$ cat src/rtl/mig7_memtest_pkg.sv
// Shared types and constants for the MIG7 memory tester: FSM states,
// MIG command codes and the 32-bit Galois LFSR step.
package mig7_memtest_pkg;

   typedef enum logic [2:0] {
      ST_IDLE     = 3'd0,
      ST_WAIT_CAL = 3'd1,
      ST_WRITE    = 3'd2,
      ST_READ     = 3'd3,
      ST_DONE     = 3'd4
   } state_t;

   localparam logic [2:0]  CMD_WR    = 3'b000;
   localparam logic [2:0]  CMD_RD    = 3'b001;

   // x^32 + x^22 + x^2 + x + 1 in right-shifting Galois form
   localparam logic [31:0] LFSR_POLY = 32'h8020_0003;

   function automatic logic [31:0] lfsr_next(input logic [31:0] s);
      return (s >> 1) ^ (s[0] ? LFSR_POLY : 32'h0);
   endfunction

endpackage

$ cat src/rtl/mig7_memtest_lfsr.sv
// 32-bit pattern LFSR with load and advance; load wins over advance.
module mig7_memtest_lfsr
   import mig7_memtest_pkg::*;
(
   input  logic        clk,
   input  logic        rst,
   input  logic        load,
   input  logic        advance,
   input  logic [31:0] load_val,
   output logic [31:0] state
);

   logic [31:0] state_d, state_q;

   always_comb begin
      state_d = state_q;
      if (load) begin
         state_d = load_val;
      end else if (advance) begin
         state_d = lfsr_next(state_q);
      end
   end

   always_ff @(posedge clk) begin
      if (rst) begin
         state_q <= '0;
      end else begin
         state_q <= state_d;
      end
   end

   assign state = state_q;

endmodule

$ cat src/rtl/mig7_memtest.sv
// Write-then-read-back pattern tester driving a MIG7 user interface.
// state    | meaning
// IDLE     | after reset, waiting for start
// WAIT_CAL | run accepted, waiting for init_calib_complete
// WRITE    | issuing write commands and data beats independently
// READ     | issuing read commands, checking returned beats in order
// DONE     | run finished or aborted; pass/err_cnt valid
module mig7_memtest
   import mig7_memtest_pkg::*;
#(
   parameter int WORDS     = 1024,
   parameter int ADDR_STEP = 8
) (
   input  logic         clk,
   input  logic         rst,
   input  logic         start,
   input  logic [31:0]  seed,
   input  logic [27:0]  base_addr,
   output logic [27:0]  app_addr,
   output logic [2:0]   app_cmd,
   output logic         app_en,
   output logic [127:0] app_wdf_data,
   output logic         app_wdf_end,
   output logic [15:0]  app_wdf_mask,
   output logic         app_wdf_wren,
   input  logic [127:0] app_rd_data,
   input  logic         app_rd_data_end,
   input  logic         app_rd_data_valid,
   input  logic         app_rdy,
   input  logic         app_wdf_rdy,
   output logic         app_sr_req,
   output logic         app_ref_req,
   output logic         app_zq_req,
   input  logic         app_sr_active,
   input  logic         app_ref_ack,
   input  logic         app_zq_ack,
   input  logic         init_calib_complete,
   output logic         busy,
   output logic         done,
   output logic         pass,
   output logic [15:0]  err_cnt,
   output logic [27:0]  first_err_addr
);

   localparam logic [15:0] WORDS_C = 16'(WORDS);
   localparam logic [27:0] STEP_C  = 28'(ADDR_STEP);

   state_t      state_d, state_q;
   logic [27:0] app_addr_d, app_addr_q;
   logic [2:0]  app_cmd_d, app_cmd_q;
   logic        app_en_d, app_en_q;
   logic        wren_d, wren_q;
   logic [27:0] base_d, base_q;
   logic [27:0] rd_addr_d, rd_addr_q;
   logic [15:0] cmd_left_d, cmd_left_q;
   logic [15:0] dat_left_d, dat_left_q;
   logic [15:0] rd_left_d, rd_left_q;
   logic [15:0] err_cnt_d, err_cnt_q;
   logic [27:0] first_err_d, first_err_q;
   logic        aborted_d, aborted_q;

   logic        gen_load, gen_adv, chk_load, chk_adv;
   logic [31:0] lfsr_seed, gen_word, chk_word;

   logic unused_ok;
   assign unused_ok = ^{app_rd_data_end, app_sr_active, app_ref_ack, app_zq_ack};

   assign lfsr_seed = (seed == 32'h0) ? 32'h0000_0001 : seed;

   mig7_memtest_lfsr u_gen (
      .clk      (clk),
      .rst      (rst),
      .load     (gen_load),
      .advance  (gen_adv),
      .load_val (lfsr_seed),
      .state    (gen_word)
   );

   mig7_memtest_lfsr u_chk (
      .clk      (clk),
      .rst      (rst),
      .load     (chk_load),
      .advance  (chk_adv),
      .load_val (lfsr_seed),
      .state    (chk_word)
   );

   always_comb begin
      state_d     = state_q;
      app_addr_d  = app_addr_q;
      app_cmd_d   = app_cmd_q;
      app_en_d    = app_en_q;
      wren_d      = wren_q;
      base_d      = base_q;
      rd_addr_d   = rd_addr_q;
      cmd_left_d  = cmd_left_q;
      dat_left_d  = dat_left_q;
      rd_left_d   = rd_left_q;
      err_cnt_d   = err_cnt_q;
      first_err_d = first_err_q;
      aborted_d   = aborted_q;
      gen_load    = 1'b0;
      gen_adv     = 1'b0;
      chk_load    = 1'b0;
      chk_adv     = 1'b0;

      case (state_q)
         ST_IDLE, ST_DONE: begin
            if (start) begin
               state_d     = ST_WAIT_CAL;
               base_d      = base_addr;
               app_addr_d  = base_addr;
               rd_addr_d   = base_addr;
               cmd_left_d  = WORDS_C;
               dat_left_d  = WORDS_C;
               rd_left_d   = WORDS_C;
               err_cnt_d   = '0;
               first_err_d = '0;
               aborted_d   = 1'b0;
               gen_load    = 1'b1;
               chk_load    = 1'b1;
            end
         end
         ST_WAIT_CAL: begin
            if (init_calib_complete) begin
               state_d   = ST_WRITE;
               app_cmd_d = CMD_WR;
               app_en_d  = 1'b1;
               wren_d    = 1'b1;
            end
         end
         ST_WRITE: begin
            if (!init_calib_complete) begin
               state_d   = ST_DONE;
               aborted_d = 1'b1;
               app_en_d  = 1'b0;
               wren_d    = 1'b0;
            end else if (cmd_left_q == 16'd0 && dat_left_q == 16'd0) begin
               state_d    = ST_READ;
               app_cmd_d  = CMD_RD;
               app_en_d   = 1'b1;
               app_addr_d = base_q;
               cmd_left_d = WORDS_C;
            end else begin
               // command and data channels retire independently
               if (app_en_q && app_rdy) begin
                  cmd_left_d = cmd_left_q - 16'd1;
                  app_addr_d = app_addr_q + STEP_C;
                  if (cmd_left_q == 16'd1) app_en_d = 1'b0;
               end
               if (wren_q && app_wdf_rdy) begin
                  dat_left_d = dat_left_q - 16'd1;
                  gen_adv    = 1'b1;
                  if (dat_left_q == 16'd1) wren_d = 1'b0;
               end
            end
         end
         ST_READ: begin
            if (!init_calib_complete) begin
               state_d   = ST_DONE;
               aborted_d = 1'b1;
               app_en_d  = 1'b0;
            end else begin
               if (app_en_q && app_rdy) begin
                  cmd_left_d = cmd_left_q - 16'd1;
                  app_addr_d = app_addr_q + STEP_C;
                  if (cmd_left_q == 16'd1) app_en_d = 1'b0;
               end
               if (app_rd_data_valid) begin
                  chk_adv   = 1'b1;
                  rd_left_d = rd_left_q - 16'd1;
                  rd_addr_d = rd_addr_q + STEP_C;
                  if (app_rd_data != {4{chk_word}}) begin
                     if (err_cnt_q == 16'd0) first_err_d = rd_addr_q;
                     if (err_cnt_q != 16'hFFFF) err_cnt_d = err_cnt_q + 16'd1;
                  end
                  if (rd_left_q == 16'd1) begin
                     state_d  = ST_DONE;
                     app_en_d = 1'b0;
                  end
               end
            end
         end
         default: state_d = ST_IDLE;
      endcase
   end

   always_ff @(posedge clk) begin
      if (rst) begin
         state_q     <= ST_IDLE;
         app_addr_q  <= '0;
         app_cmd_q   <= '0;
         app_en_q    <= 1'b0;
         wren_q      <= 1'b0;
         base_q      <= '0;
         rd_addr_q   <= '0;
         cmd_left_q  <= '0;
         dat_left_q  <= '0;
         rd_left_q   <= '0;
         err_cnt_q   <= '0;
         first_err_q <= '0;
         aborted_q   <= 1'b0;
      end else begin
         state_q     <= state_d;
         app_addr_q  <= app_addr_d;
         app_cmd_q   <= app_cmd_d;
         app_en_q    <= app_en_d;
         wren_q      <= wren_d;
         base_q      <= base_d;
         rd_addr_q   <= rd_addr_d;
         cmd_left_q  <= cmd_left_d;
         dat_left_q  <= dat_left_d;
         rd_left_q   <= rd_left_d;
         err_cnt_q   <= err_cnt_d;
         first_err_q <= first_err_d;
         aborted_q   <= aborted_d;
      end
   end

   assign app_addr       = app_addr_q;
   assign app_cmd        = app_cmd_q;
   assign app_en         = app_en_q;
   assign app_wdf_data   = {4{gen_word}};
   assign app_wdf_wren   = wren_q;
   assign app_wdf_end    = wren_q;
   assign app_wdf_mask   = '0;
   assign app_sr_req     = 1'b0;
   assign app_ref_req    = 1'b0;
   assign app_zq_req     = 1'b0;
   assign busy           = (state_q == ST_WAIT_CAL) || (state_q == ST_WRITE) || (state_q == ST_READ);
   assign done           = (state_q == ST_DONE);
   assign pass           = done && (err_cnt_q == 16'd0) && !aborted_q;
   assign err_cnt        = err_cnt_q;
   assign first_err_addr = first_err_q;

endmodule

$ cat config.mk
export PLATFORM = ihp-sg13g2
export DESIGN_NAME = mig7_memtest
export DESIGN_NICKNAME = d
export VERILOG_FILES = /design/src/rtl/mig7_memtest_pkg.sv /design/src/rtl/mig7_memtest_lfsr.sv /design/src/rtl/mig7_memtest.sv
export SDC_FILE = /design/constraint.sdc
export NUM_CORES = 1
export LEC_CHECK = 0
export ABC_AREA = 0
export BUFFER_PORTS_ARGS = -buffer_cell sg13g2_buf_4
export CORE_ASPECT_RATIO = 1.75
export CORE_MARGIN = 24
export CORE_UTILIZATION = 50
export CTS_CLUSTER_SIZE = 7
export DETAILED_ROUTE_END_ITERATION = 8
export PLACE_DENSITY = 0.76
export SYNTH_ARGS = -nofsm -noshare
export SYNTH_HDL_FRONTEND = slang
export SYNTH_HIERARCHICAL = 1
export SYNTH_SLANG_ARGS = --single-unit
$ cat constraint.sdc
create_clock -name clk -period 1.71 [get_ports clk]
set_clock_uncertainty 0.2 [all_clocks]
set_input_delay 0.2565 -clock clk [delete_from_list [all_inputs] [get_ports clk]]
set_output_delay 0.2565 -clock clk [all_outputs]
set_load 0.01 [all_outputs]
==> metrics, run 1 <==
DRT antenna net count=0; Main synth FF type=dfrbpq_1; critical path class=reg2reg; outcome=finished, violations left; max frequency=between 400 and 500 MHz; total core area=56900 sq um; max-cap violations=0; placed instance area=between 30000 and 40000 sq um; max-fanout violation count=0; Mapped Area=28800 sq um; gr usage total=0.138; Compound-Gate Fraction of Synth Area=0.144; switching power=3730 uW; Metal2 Usage GRT=0.352; Gate power share=0.172; grt ovf=0; Inst Count DP=2702; Layout area overhead=48.3%; mux share of post-synthesis cell area=0.0557; final hold viol count=0; Clk pwr share=0.350; RSZ-0062 raised after global routing=true; GR Util Metal4=0.0219; failing checks=negative setup slack; CTS clock-pin slew for the worst setup and hold paths=~20 ps; initial drt markers=between 1.5k and 2k; Worst Tran Pin Value=379 ps; Cell variety after synth=40; root buffer cell=buf_16; critical path arrival=around 2000 ps; Well Taps=0; register area share after synthesis=0.420; row cnt=83; antenna cells=0; antenna violations before repair=0; Setup violations, final=roughly 140; Clock Latency Late Sink=roughly 270 ps; chip width=between 200 and 250 microns; vias per cell=6.07; post-synthesis xor/xnor area fraction=0.0328; cts bufs inserted=45; slowest CP cell=dfrbpq_2; nets=roughly 3k; part of the cycle the worst path needs=1.19; flops & latches, synth=about 250; CP required=between 1500 and 2000 ps; H-tree levels=3; Synth top area share=0.420; CTS sink cnt=around 250; via count=around 17k; Total Routed Length=roughly 90000 microns; dpl hpwl=70400 microns; worst-path maximum fanout=8; first-pass GRT wire length=approximately 130000 microns; relative slew slack=0.849; CP delay by family, top=simple AND/OR/NAND/NOR gates; largest area contributor in the netlist=dfrbpq_1; top-count cell post-synth=dfrbpq_1; final core utilization=0.750; share of layout cells above drive strength 1=0.290; P_int=about 14000 uW; startpoint class of the critical path=flip-flop; Critical Path, Cell by Cell=buf_2, or3_1, a22oi_1, nand4_1, nor4_2, nand4_1, buf_2, or2_1, nand3b_1, buf_8, buf_16, mux2_1; Max IR drop VDD=around 11 mV; GP Congestion=~0.65; most common library cells after synthesis=dfrbpq_1, buf_1, nand2_1, o21ai_1, a21oi_1; area of the multi-input gates=14300 sq um; vias in the first global route=between 15k and 20k; Slew Limit Fails=0; WHS=101 ps; Clock Tree Buf Depth=3; register area=between 10000 and 15000 sq um; Reg power frac=0.479; Starting Density=0.506; pre-CTS setup slack=-420 ps; largest family of logic cells by synthesized area=simple AND/OR/NAND/NOR gates; Switching Share=0.208; cell count after synthesis=1891; Post-Layout Cell Count=around 2.9k; PortBufs=about 400; Initial DRT Pass Iterations=7; Yosys warnings=5; pwr/cell area=~420 nW/um^2; syn_area_per_cell=15.2 sq um; Synth area leaders=dfrbpq_1, mux2_1, buf_1, nand2_1, o21ai_1; Die Area=around 84000 sq um; post-route setup slack=-331 ps; CTS tree=done; Top-Level Pins=approximately 430; DR WL/cell=~31 microns; Period minus WS final=2040 ps; Simple-Gate Fraction of Synth Area=0.245; Top Usage Layer GRT=Metal2; Crit. End Element=flip-flop; Metal3 GRT Util=0.195; final instance area=42700 sq um; worst min-delay path category=reg2reg; Filler cells=between 2k and 2.5k; chip height=366 microns; largest net degree at the start of global routing=9; # DRC=0; leakage power=between 1 and 1.5 uW; Slowest Stage Delay on Critical Path=between 200 and 250 ps; Buf/Inv on CP=4
==> power by group through the flow <==
stage | combinational [uW] | sequential, uW | clock, uW
after floorplan | 1420 | 8540 | 0
after global placement | 2590 | 8590 | 0
after detailed placement | 2640 | 8610 | 0
after CTS | 2910 | 8560 | 6280
after global routing | 3290 | 8600 | 6510
final | 3080 | 8570 | 6260
==> stage by stage <==
step                power [uW]  setup TNS (ps)
detailed placement       11300          -25200
floorplan                 9960           -2500
global route             18400          -37870
CTS                      17700          -18820
global placement         11200          -21820
finish                   17900          -24480
==> path summary, 6_finish.rpt <==
| path | startpoint | endpoint | slack, ps | cells past startpoint |
|---|---|---|---|---|
| worst max-delay path | u_chk/state[22]$_SDFFE_PP0P_ | first_err_addr[0]$_SDFFE_PP0P_ | -330 | 12 |
| worst min-delay path | base_q[12]$_SDFFE_PP0P_ | base_q[12]$_SDFFE_PP0P_ | 100 | 2 |
| worst max register to register | u_chk/state[22]$_SDFFE_PP0P_ | first_err_addr[0]$_SDFFE_PP0P_ | -330 | 12 |
| worst min register to register | base_q[12]$_SDFFE_PP0P_ | base_q[12]$_SDFFE_PP0P_ | 100 | 2 |
==> registers in the layout (all words and copies together) (netlist names) <==
| name | count |
|---|---|
| base_q | 28 |
| rd_left_q | 16 |
| app_addr | 28 |
| u_chk/state | 32 |
| app_en | 1 |
| cmd_left_q | 16 |
| rd_addr_q | 28 |
| err_cnt | 16 |
| state_q | 3 |
| dat_left_q | 16 |
| u_gen/state | 32 |
| app_cmd | 1 |
| first_err_addr | 28 |
| aborted_q | 1 |
| app_wdf_end | 1 |
==> area by class of cell <==
class / count / share of cell area
inverter: 75 / 0.00969
timing repair buffer: 898 / 0.272
sequential: 247 / 0.284
tie: 268 / 0.0455
clock buffer: 58 / 0.0545
multi-input combinational: 1313 / 0.334
==> cells in the final DEF, fill, tap and decap left out, drive strengths merged, types with 27 or more instances in the layout <==
master	count
nand2b	50
or3	27
xor2	32
inv	75
o21ai	118
a22oi	70
a21oi	170
nor2	102
mux2	88
nor2b	41
dlygate4sd3	56
buf	900
dfrbpq	247
nand2	234
nor4	43
nor3	59
xnor2	33
tiehi	247
nand3	50
and2	75
nand4	41
==> logic make-up (layout without fill, tap and decap cells) <==
kind of cell              count (synthesis)  in the layout
other                                     4            268
muxes                                    88             88
buffers and inverters                   327           1031
DFF                                     247            247
and+or+nand+nor                         769            769
AOI/OAI and AO/OA                       391            391
xor gates and xnor gates                 65             65
==> metal layers <==
layer,routed length (microns),share of wire
Metal5,86,0.00096
Metal4,9100,0.10
Metal3,36500,0.41
Metal2,44200,0.49
==> worst register-to-register path: cells and delay by family (launching register included) <==
| family | cells | stage delay (ps) |
|---|---|---|
| simple gates | 6 | 800 |
| flops | 1 | 210 |
| mux | 1 | 160 |
| compound gates | 1 | 120 |
| buf+inv | 4 | 430 |
==> what timing repair did <==
item | CTS | global route
pin swaps | 136 | 62
resized for setup | 114 | 73
setup buffers | 29 | 19
hold endpoints to repair | 87 | 0
hold buffers | 56 | 0
setup endpoints to repair | 153 | 183
Power figures use the tool's default switching activity.
==> run 2: changes to the inputs <==
ABC_AREA = 1   (was 0)
PLACE_DENSITY = default   (was 0.76)
PLACE_DENSITY_LB_ADDON = 0.25   (was default)
SKIP_CTS_REPAIR_TIMING = 1   (was default)
==> run 2 against run 1 <==
Die area is 0.19% lower. The flow still finishes with violations (negative setup slack). Critical path type unchanged. Critical path depth is 6 higher. Synthesized cell count is 13% higher. Flip-flop and latch count stayed put. Sequential share of layout area is 0.99 points lower. Worst setup slack worse by 230 ps. Via count is 7.1% higher. Register-to-register slack worse by 230 ps. Synthesized area is 0.23% lower. Clock power is 2% higher. Cell count is 13% higher. Largest power group unchanged.
==> metrics, run 2 <==
CTS sink cnt=247 (unchanged); via count=18.6k (was 17.3k); cts bufs inserted=45 (unchanged); Compound-Gate Fraction of Synth Area=0.139 (was 0.144); Crit. End Element=flip-flop (unchanged); largest family of logic cells by synthesized area=simple AND/OR/NAND/NOR gates (unchanged); Inst Count DP=3042 (was 2702); worst min-delay path category=in2reg (was reg2reg); commonest cells after routing, fill and taps aside=buf_4, buf_1, nand2_1 (was buf_4, buf_1, tiehi); final hold viol count=0 (unchanged); Starting Density=0.506 (about the same); Well Taps=0 (unchanged); Main synth FF type=dfrbpq_1 (unchanged); Clock Latency Late Sink=270 ps (about the same); H-tree levels=3 (unchanged); Yosys warnings=5 (unchanged); # DRC=0 (unchanged); worst-path maximum fanout=3 (was 8); Total Routed Length=92600 microns (was 89900 microns); flops & latches, synth=247 (unchanged); DR WL/cell=28.7 microns (was 31.5 microns); total core area=56800 sq um (was 56900 sq um); top-count cell post-synth=nand2_1 (was dfrbpq_1); syn_area_per_cell=13.5 sq um (was 15.2 sq um); gr usage total=0.135 (was 0.138); Slew Limit Fails=0 (unchanged); Period minus WS final=2270 ps (was 2040 ps); largest area contributor in the netlist=dfrbpq_1 (unchanged); Initial DRT Pass Iterations=5 (was 7); Mapped Area=28700 sq um (was 28800 sq um); max-fanout violation count=0 (unchanged); register area share after synthesis=0.421 (was 0.420); worst hold path endpoint=u_gen/state[8]$_SDFFE_PP0P_ (was base_q[12]$_SDFFE_PP0P_); failing checks=negative setup slack (unchanged); Post-Layout Cell Count=3220 (was 2859); WHS=55.9 ps (was 101 ps); Simple-Gate Fraction of Synth Area=0.299 (was 0.245); Reg2Reg Launch Point=app_en$_SDFFE_PP0P_ (was u_chk/state[22]$_SDFFE_PP0P_); commonest non-fill, non-tap cell in the layout=buf_4 (unchanged); vias per cell=5.77 (was 6.07); initial drt markers=1541 (was 1647); critical path class=reg2reg (unchanged); critical path arrival=2210 ps (was 1990 ps); largest net degree at the start of global routing=9 (unchanged); Top-Level Pins=427 (unchanged); CP required=1650 ps (was 1660 ps); Cell variety after synth=35 (was 40); CTS tree=done (unchanged); Clock Tree Buf Depth=3 (unchanged); Register-to-Register Setup Slack=-560 ps (was -330 ps); max-cap violations=0 (unchanged); outcome=finished, violations left (unchanged); startpoint class of the critical path=flip-flop (unchanged); hold path startpoint=seed[8] (was base_q[12]$_SDFFE_PP0P_); pwr/cell area=600 nW/um^2 (was 419 nW/um^2); root buffer cell=buf_16 (unchanged); chip width=229 microns (about the same); Die Area=83700 sq um (was 83900 sq um); Filler cells=2318 (was 2366); RSZ-0062 raised after global routing=true (unchanged); nets=3399 (was 3047); PortBufs=401 (unchanged); post-route setup slack=-559 ps (was -331 ps); first-pass GRT wire length=127000 microns (was 129000 microns); Worst Tran Pin Value=286 ps (was 379 ps); GP Congestion=0.632 (was 0.648); Max IR drop VDD=26.9 mV (was 11.0 mV); leakage power=1.19 uW (was 1.29 uW); max frequency=441 MHz (was 490 MHz); dpl hpwl=72600 microns (was 70400 microns); most common library cells after synthesis=nand2_1, dfrbpq_1, inv_1, buf_1, a21oi_1 (was dfrbpq_1, buf_1, nand2_1, o21ai_1, a21oi_1); Layout area overhead=53.9% (was 48.3%); mux share of post-synthesis cell area=0 (was 0.0557); Setup violations, final=165 (was 137); chip height=365 microns (was 366 microns); DRT antenna net count=0 (unchanged); grt ovf=0 (unchanged); relative slew slack=0.886 (was 0.849); share of layout cells above drive strength 1=0.341 (was 0.290); CTS clock-pin slew for the worst setup and hold paths=30 ps (was 20 ps); post-synthesis xor/xnor area fraction=0.0288 (was 0.0328); row cnt=83 (unchanged); part of the cycle the worst path needs=1.33 (was 1.19); Synth area leaders=dfrbpq_1, nand2_1, a21oi_1, buf_1, inv_1 (was dfrbpq_1, mux2_1, buf_1, nand2_1, o21ai_1); Hold Path Cell Cnt=5 (was 2); antenna cells=0 (unchanged); vias in the first global route=17.1k (was 16.5k); worst r2r dst=app_addr[24]$_SDFFE_PP0P_ (was first_err_addr[0]$_SDFFE_PP0P_); cell count after synthesis=2131 (was 1891); antenna violations before repair=0 (unchanged); R2R depth=18 (was 12); Synth top area share=0.421 (was 0.420)
[run 2: changes by cell type after synthesis, sizes merged, moves of 14 or more]
cell / delta
nand3: +25
or3: -24
a21oi: +25
nand2: +215
and2: -73
nor2b: +39
mux2: -88
a221oi: +15
buf: -23
a22oi: -14
inv: +159
o21ai: -16
nor2: +78
[run 2: final cells by class]
type,instances,area [sq um],area share
clock buffers,67,2390,0.0541
multi-input cells,1417,14400,0.325
flip-flops and latches,247,12100,0.274
repair buffers,987,12000,0.272
inverters,234,1350,0.0306
tie cells,268,1950,0.0440
[run 2: power by group]
part           internal, uW  switching, uW
registers              9530            829
clock network          4360           2000
logic                  4770           5070
[run 2: critical path, stage by stage, from the launching register on]
cell      delay, ps
dfrbpq_1        200
nand2_2          80
nor3_2          120
nand2_2          80
nor2b_2          70
nand2_2          80
nor2b_2          80
nand2_2          90
nor2_2          100
nand2_2          80
nor3_2          140
buf_2           120
nand3_1         100
buf_2           120
nor3_2          160
nand2_2          80
nand2b_1         50
nand3_1          90
a21oi_1          90
[run 2: metal layers]
layer   track usage  wire length [microns]  vias up  part of all wire
Metal5            0                     60        -           0.00065
Metal1            -                      -     8994                 -
Metal3        0.195                  37600     1139              0.41
Metal4       0.0160                   8860       14             0.096
Metal2        0.345                  46100     8436              0.50
[run 2: worst max path at each step]
stage	depth (start not counted)	endpoint	startpoint	slack (ps)
2_1_floorplan	17	app_addr[27]$_SDFFE_PP0P_	app_rdy	-210
3_3_place_gp	14	first_err_addr[9]$_SDFFE_PP0P_	u_chk/state[13]$_SDFFE_PP0P_	-540
3_5_place_dp	14	first_err_addr[12]$_SDFFE_PP0P_	u_chk/state[13]$_SDFFE_PP0P_	-600
4_1_cts	14	first_err_addr[12]$_SDFFE_PP0P_	u_chk/state[13]$_SDFFE_PP0P_	-610
5_1_grt	18	app_addr[24]$_SDFFE_PP0P_	app_en$_SDFFE_PP0P_	-670
6_report	18	app_addr[24]$_SDFFE_PP0P_	app_en$_SDFFE_PP0P_	-560
[run 2: stage by stage]
stage / TNS [ps] / worst slack (ps) / instance area [sq um] / power [uW] / utilization
6_report: -37390 / -559 / 44200 / 26600 / 0.779
3_5_place_dp: -51090 / -604 / 39100 / 18400 / 0.689
5_1_grt: -58690 / -672 / 44200 / 27600 / 0.779
3_3_place_gp: -43540 / -537 / 39100 / 18200 / 0.689
4_1_cts: -52530 / -612 / 41500 / 24800 / 0.731
2_1_floorplan: -9920 / -207 / 31000 / 14400 / -
[run 2: cell families (layout without fill, tap and decap cells)]
| family | after synthesis | after routing |
|---|---|---|
| buffers and inverters | 463 | 1288 |
| AO/OA/AOI/OAI | 402 | 402 |
| flip-flops | 247 | 247 |
| AND/OR/NAND/NOR | 958 | 958 |
| other | 4 | 268 |
| XOR/XNOR | 57 | 57 |
==> run 3: changes to the inputs <==
CORE_ASPECT_RATIO = 0.75   (was 1.75)
REMOVE_ABC_BUFFERS = 1   (was default)
==> run 3 against run 2 <==
The run still ends with negative setup slack unresolved. Power down 1.1%. Non-clock buffer count shrank 15. Clock-buffer cell count fell by 17. Clock power fell by 9.6%. Wire length decreased by 1.4%. Fmax rose by 4.2%. Hold slack worse by 31 ps. Sequential share of layout area rose by 0.090 points. Die area decreased by 0.80%. Cell count down 0.99%. Critical path type unchanged. Largest power group unchanged. Highest routed layer unchanged.
==> metrics, run 3 (synthesis results as in run 2) <==
Worst Tran Pin Value=296 ps (was 286 ps); Layout area overhead=53.7% (was 53.9%); Well Taps=0 (unchanged); leakage power=1.18 uW (was 1.19 uW); CTS clock-pin slew for the worst setup and hold paths=30 ps (about the same); Metal4 wire len=4690 microns (was 8860 microns); max frequency=459 MHz (was 441 MHz); max-cap violations=0 (unchanged); Inst Count DP=3024 (was 3042); Total Routed Length=91300 microns (was 92600 microns); cts bufs inserted=45 (unchanged); DRT antenna net count=0 (unchanged); commonest non-fill, non-tap cell in the layout=buf_4 (unchanged); Register-to-Register Setup Slack=-470 ps (was -560 ps); via count=18.1k (was 18.6k); DR WL Metal3=40000 microns (was 37600 microns); failing checks=negative setup slack (unchanged); chip width=325 microns (was 229 microns); pwr/cell area=595 nW/um^2 (was 600 nW/um^2); root buffer cell=buf_8 (was buf_16); chip height=256 microns (was 365 microns); Clock Tree Buf Depth=3 (unchanged); initial drt markers=1317 (was 1541); Starting Density=0.509 (was 0.506); largest net degree at the start of global routing=9 (unchanged); PortBufs=401 (unchanged); CTS tree=done (unchanged); Post-Layout Cell Count=3188 (was 3220); WL Metal2=46300 microns (was 46100 microns); slowest CP cell=dfrbpq_2 (was dfrbpq_1); vias in the first global route=17.2k (was 17.1k); Slowest Stage Delay on Critical Path=200 ps (about the same); Initial DRT Pass Iterations=7 (was 5); vias per cell=5.68 (was 5.77); # DRC=0 (unchanged); Period minus WS final=2180 ps (was 2270 ps); Die Area=83000 sq um (was 83700 sq um); CTS sink cnt=247 (unchanged); worst r2r dst=app_addr[23]$_SDFFE_PP0P_ (was app_addr[24]$_SDFFE_PP0P_); hold path startpoint=seed[30] (was seed[8]); critical path class=reg2reg (unchanged); critical path arrival=2160 ps (was 2210 ps); Hold Path Cell Cnt=5 (unchanged); worst-path maximum fanout=5 (was 3); post-route setup slack=-467 ps (was -559 ps); dpl hpwl=72300 microns (was 72600 microns); R2R depth=17 (was 18); startpoint class of the critical path=flip-flop (unchanged); Filler cells=2287 (was 2318); Setup violations, final=159 (was 165); grt ovf=0 (unchanged); DR WL/cell=28.6 microns (was 28.7 microns); first-pass GRT wire length=126000 microns (was 127000 microns); RSZ-0062 raised after global routing=true (unchanged); Slew Limit Fails=0 (unchanged); worst min-delay path category=in2reg (unchanged); antenna cells=0 (unchanged); Reg2Reg Launch Point=app_en$_SDFFE_PP0P_ (unchanged); GP Congestion=0.643 (was 0.632); row cnt=54 (was 83); Clock Latency Late Sink=310 ps (was 270 ps); H-tree levels=3 (unchanged); Crit. End Element=flip-flop (unchanged); commonest cells after routing, fill and taps aside=buf_4, buf_1, nand2_1 (unchanged); area of the multi-input gates=14600 sq um (was 14400 sq um); outcome=finished, violations left (unchanged); total core area=56400 sq um (was 56800 sq um); pre-CTS setup slack=-552 ps (was -604 ps); worst hold path endpoint=u_gen/state[30]$_SDFFE_PP0P_ (was u_gen/state[8]$_SDFFE_PP0P_); part of the cycle the worst path needs=1.27 (was 1.33); final hold viol count=0 (unchanged); Critical Path, Cell by Cell=nand2_2, nor3_2, nand2_2, nor2b_2, nand2_2, nor2b_2, nand2_2, nor2_2, nand2_2, nor3_2, buf_8, nand3_1, buf_2, buf_1, o21ai_1, nand3_1, a21oi_1 (was nand2_2, nor3_2, nand2_2, nor2b_2, nand2_2, nor2b_2, nand2_2, nor2_2, nand2_2, nor3_2, buf_2, nand3_1, buf_2, nor3_2, nand2_2, nand2b_1, nand3_1, a21oi_1); Top-Level Pins=427 (unchanged); nets=3384 (was 3399); max-fanout violation count=0 (unchanged); relative slew slack=0.882 (was 0.886); antenna violations before repair=0 (unchanged); register area=12200 sq um (was 12100 sq um); share of layout cells above drive strength 1=0.359 (was 0.341); CP required=1690 ps (was 1650 ps); Critical Path Most Common Cell=nand2_2 (unchanged); Max IR drop VDD=13.1 mV (was 26.9 mV); gr usage total=0.130 (was 0.135)
## run 3: cell count changes in the layout (fill, tap and decap cells not counted), moves of 6 or more
cell / change
a21oi_1: -7
a21oi_2: +7
buf_1: -31
dfrbpq_1: -14
dfrbpq_2: +14
nand2_1: -16
nand2_2: +16
nor2_1: -7
nor2_2: +7
nor2b_1: -6
nor2b_2: +6
## run 3: through the flow
step                      hold WS [ps]   util  setup TNS, ps  cell area, sq um  power [uW]
after floorplan                   70.7      -        -406240             28700       13700
after global placement            83.2  0.686         -37330             38700       17900
after detailed placement          86.5  0.686         -50040             38700       18200
after CTS                         -106  0.722         -53490             40800       24000
after global routing             -1.62  0.783         -50320             44200       27300
final                             25.2  0.783         -32480             44200       26300
## run 3: power breakdown
group | internal [uW] | total [uW] | switching (uW)
sequential | 9540 | 10400 | 842
combinational | 4990 | 10100 | 5150
clock | 3850 | 5750 | 1900
total | 18400 | 26300 | 7890
## run 3: worst max-delay path: cells and delay by family (launching register included)
family                 cells  cell delay, ps
AO/OA/AOI/OAI              2             160
buffers and inverters      3             350
AND/OR/NAND/NOR           12            1150
flip-flops                 1             200
## run 3: routing by layer
metal | GRT usage | up-vias | share of wire
Metal3 | 0.216 | 817 | 0.44
Metal2 | 0.311 | 8331 | 0.51
Metal4 | 0.00210 | 33 | 0.051
Metal5 | 0 | - | 0.0034
Metal1 | - | 8924 | -
## run 3: cell type report
class                           count  area share
Timing Repair Buffer              972       0.273
Multi-Input combinational cell   1417       0.329
Clock buffer                       50      0.0469
Tie cell                          268      0.0440
Inverter                          234      0.0313
Sequential cell                   247       0.275
## run 3: how the worst max path moves through the flow
stage	startpoint	endpoint	slack, ps	cells past startpoint
floorplan	state_q[2]$_SDFFE_PP0P_	cmd_left_q[5]$_SDFFE_PP0P_	-2530	11
global placement	start	cmd_left_q[10]$_SDFFE_PP0P_	-360	16
detailed placement	state_q[1]$_SDFFE_PP0P_	cmd_left_q[5]$_SDFFE_PP0P_	-550	16
CTS	state_q[1]$_SDFFE_PP0P_	cmd_left_q[5]$_SDFFE_PP0P_	-570	16
global route	app_en$_SDFFE_PP0P_	app_addr[20]$_SDFFE_PP0P_	-570	19
finish	app_en$_SDFFE_PP0P_	app_addr[23]$_SDFFE_PP0P_	-470	17
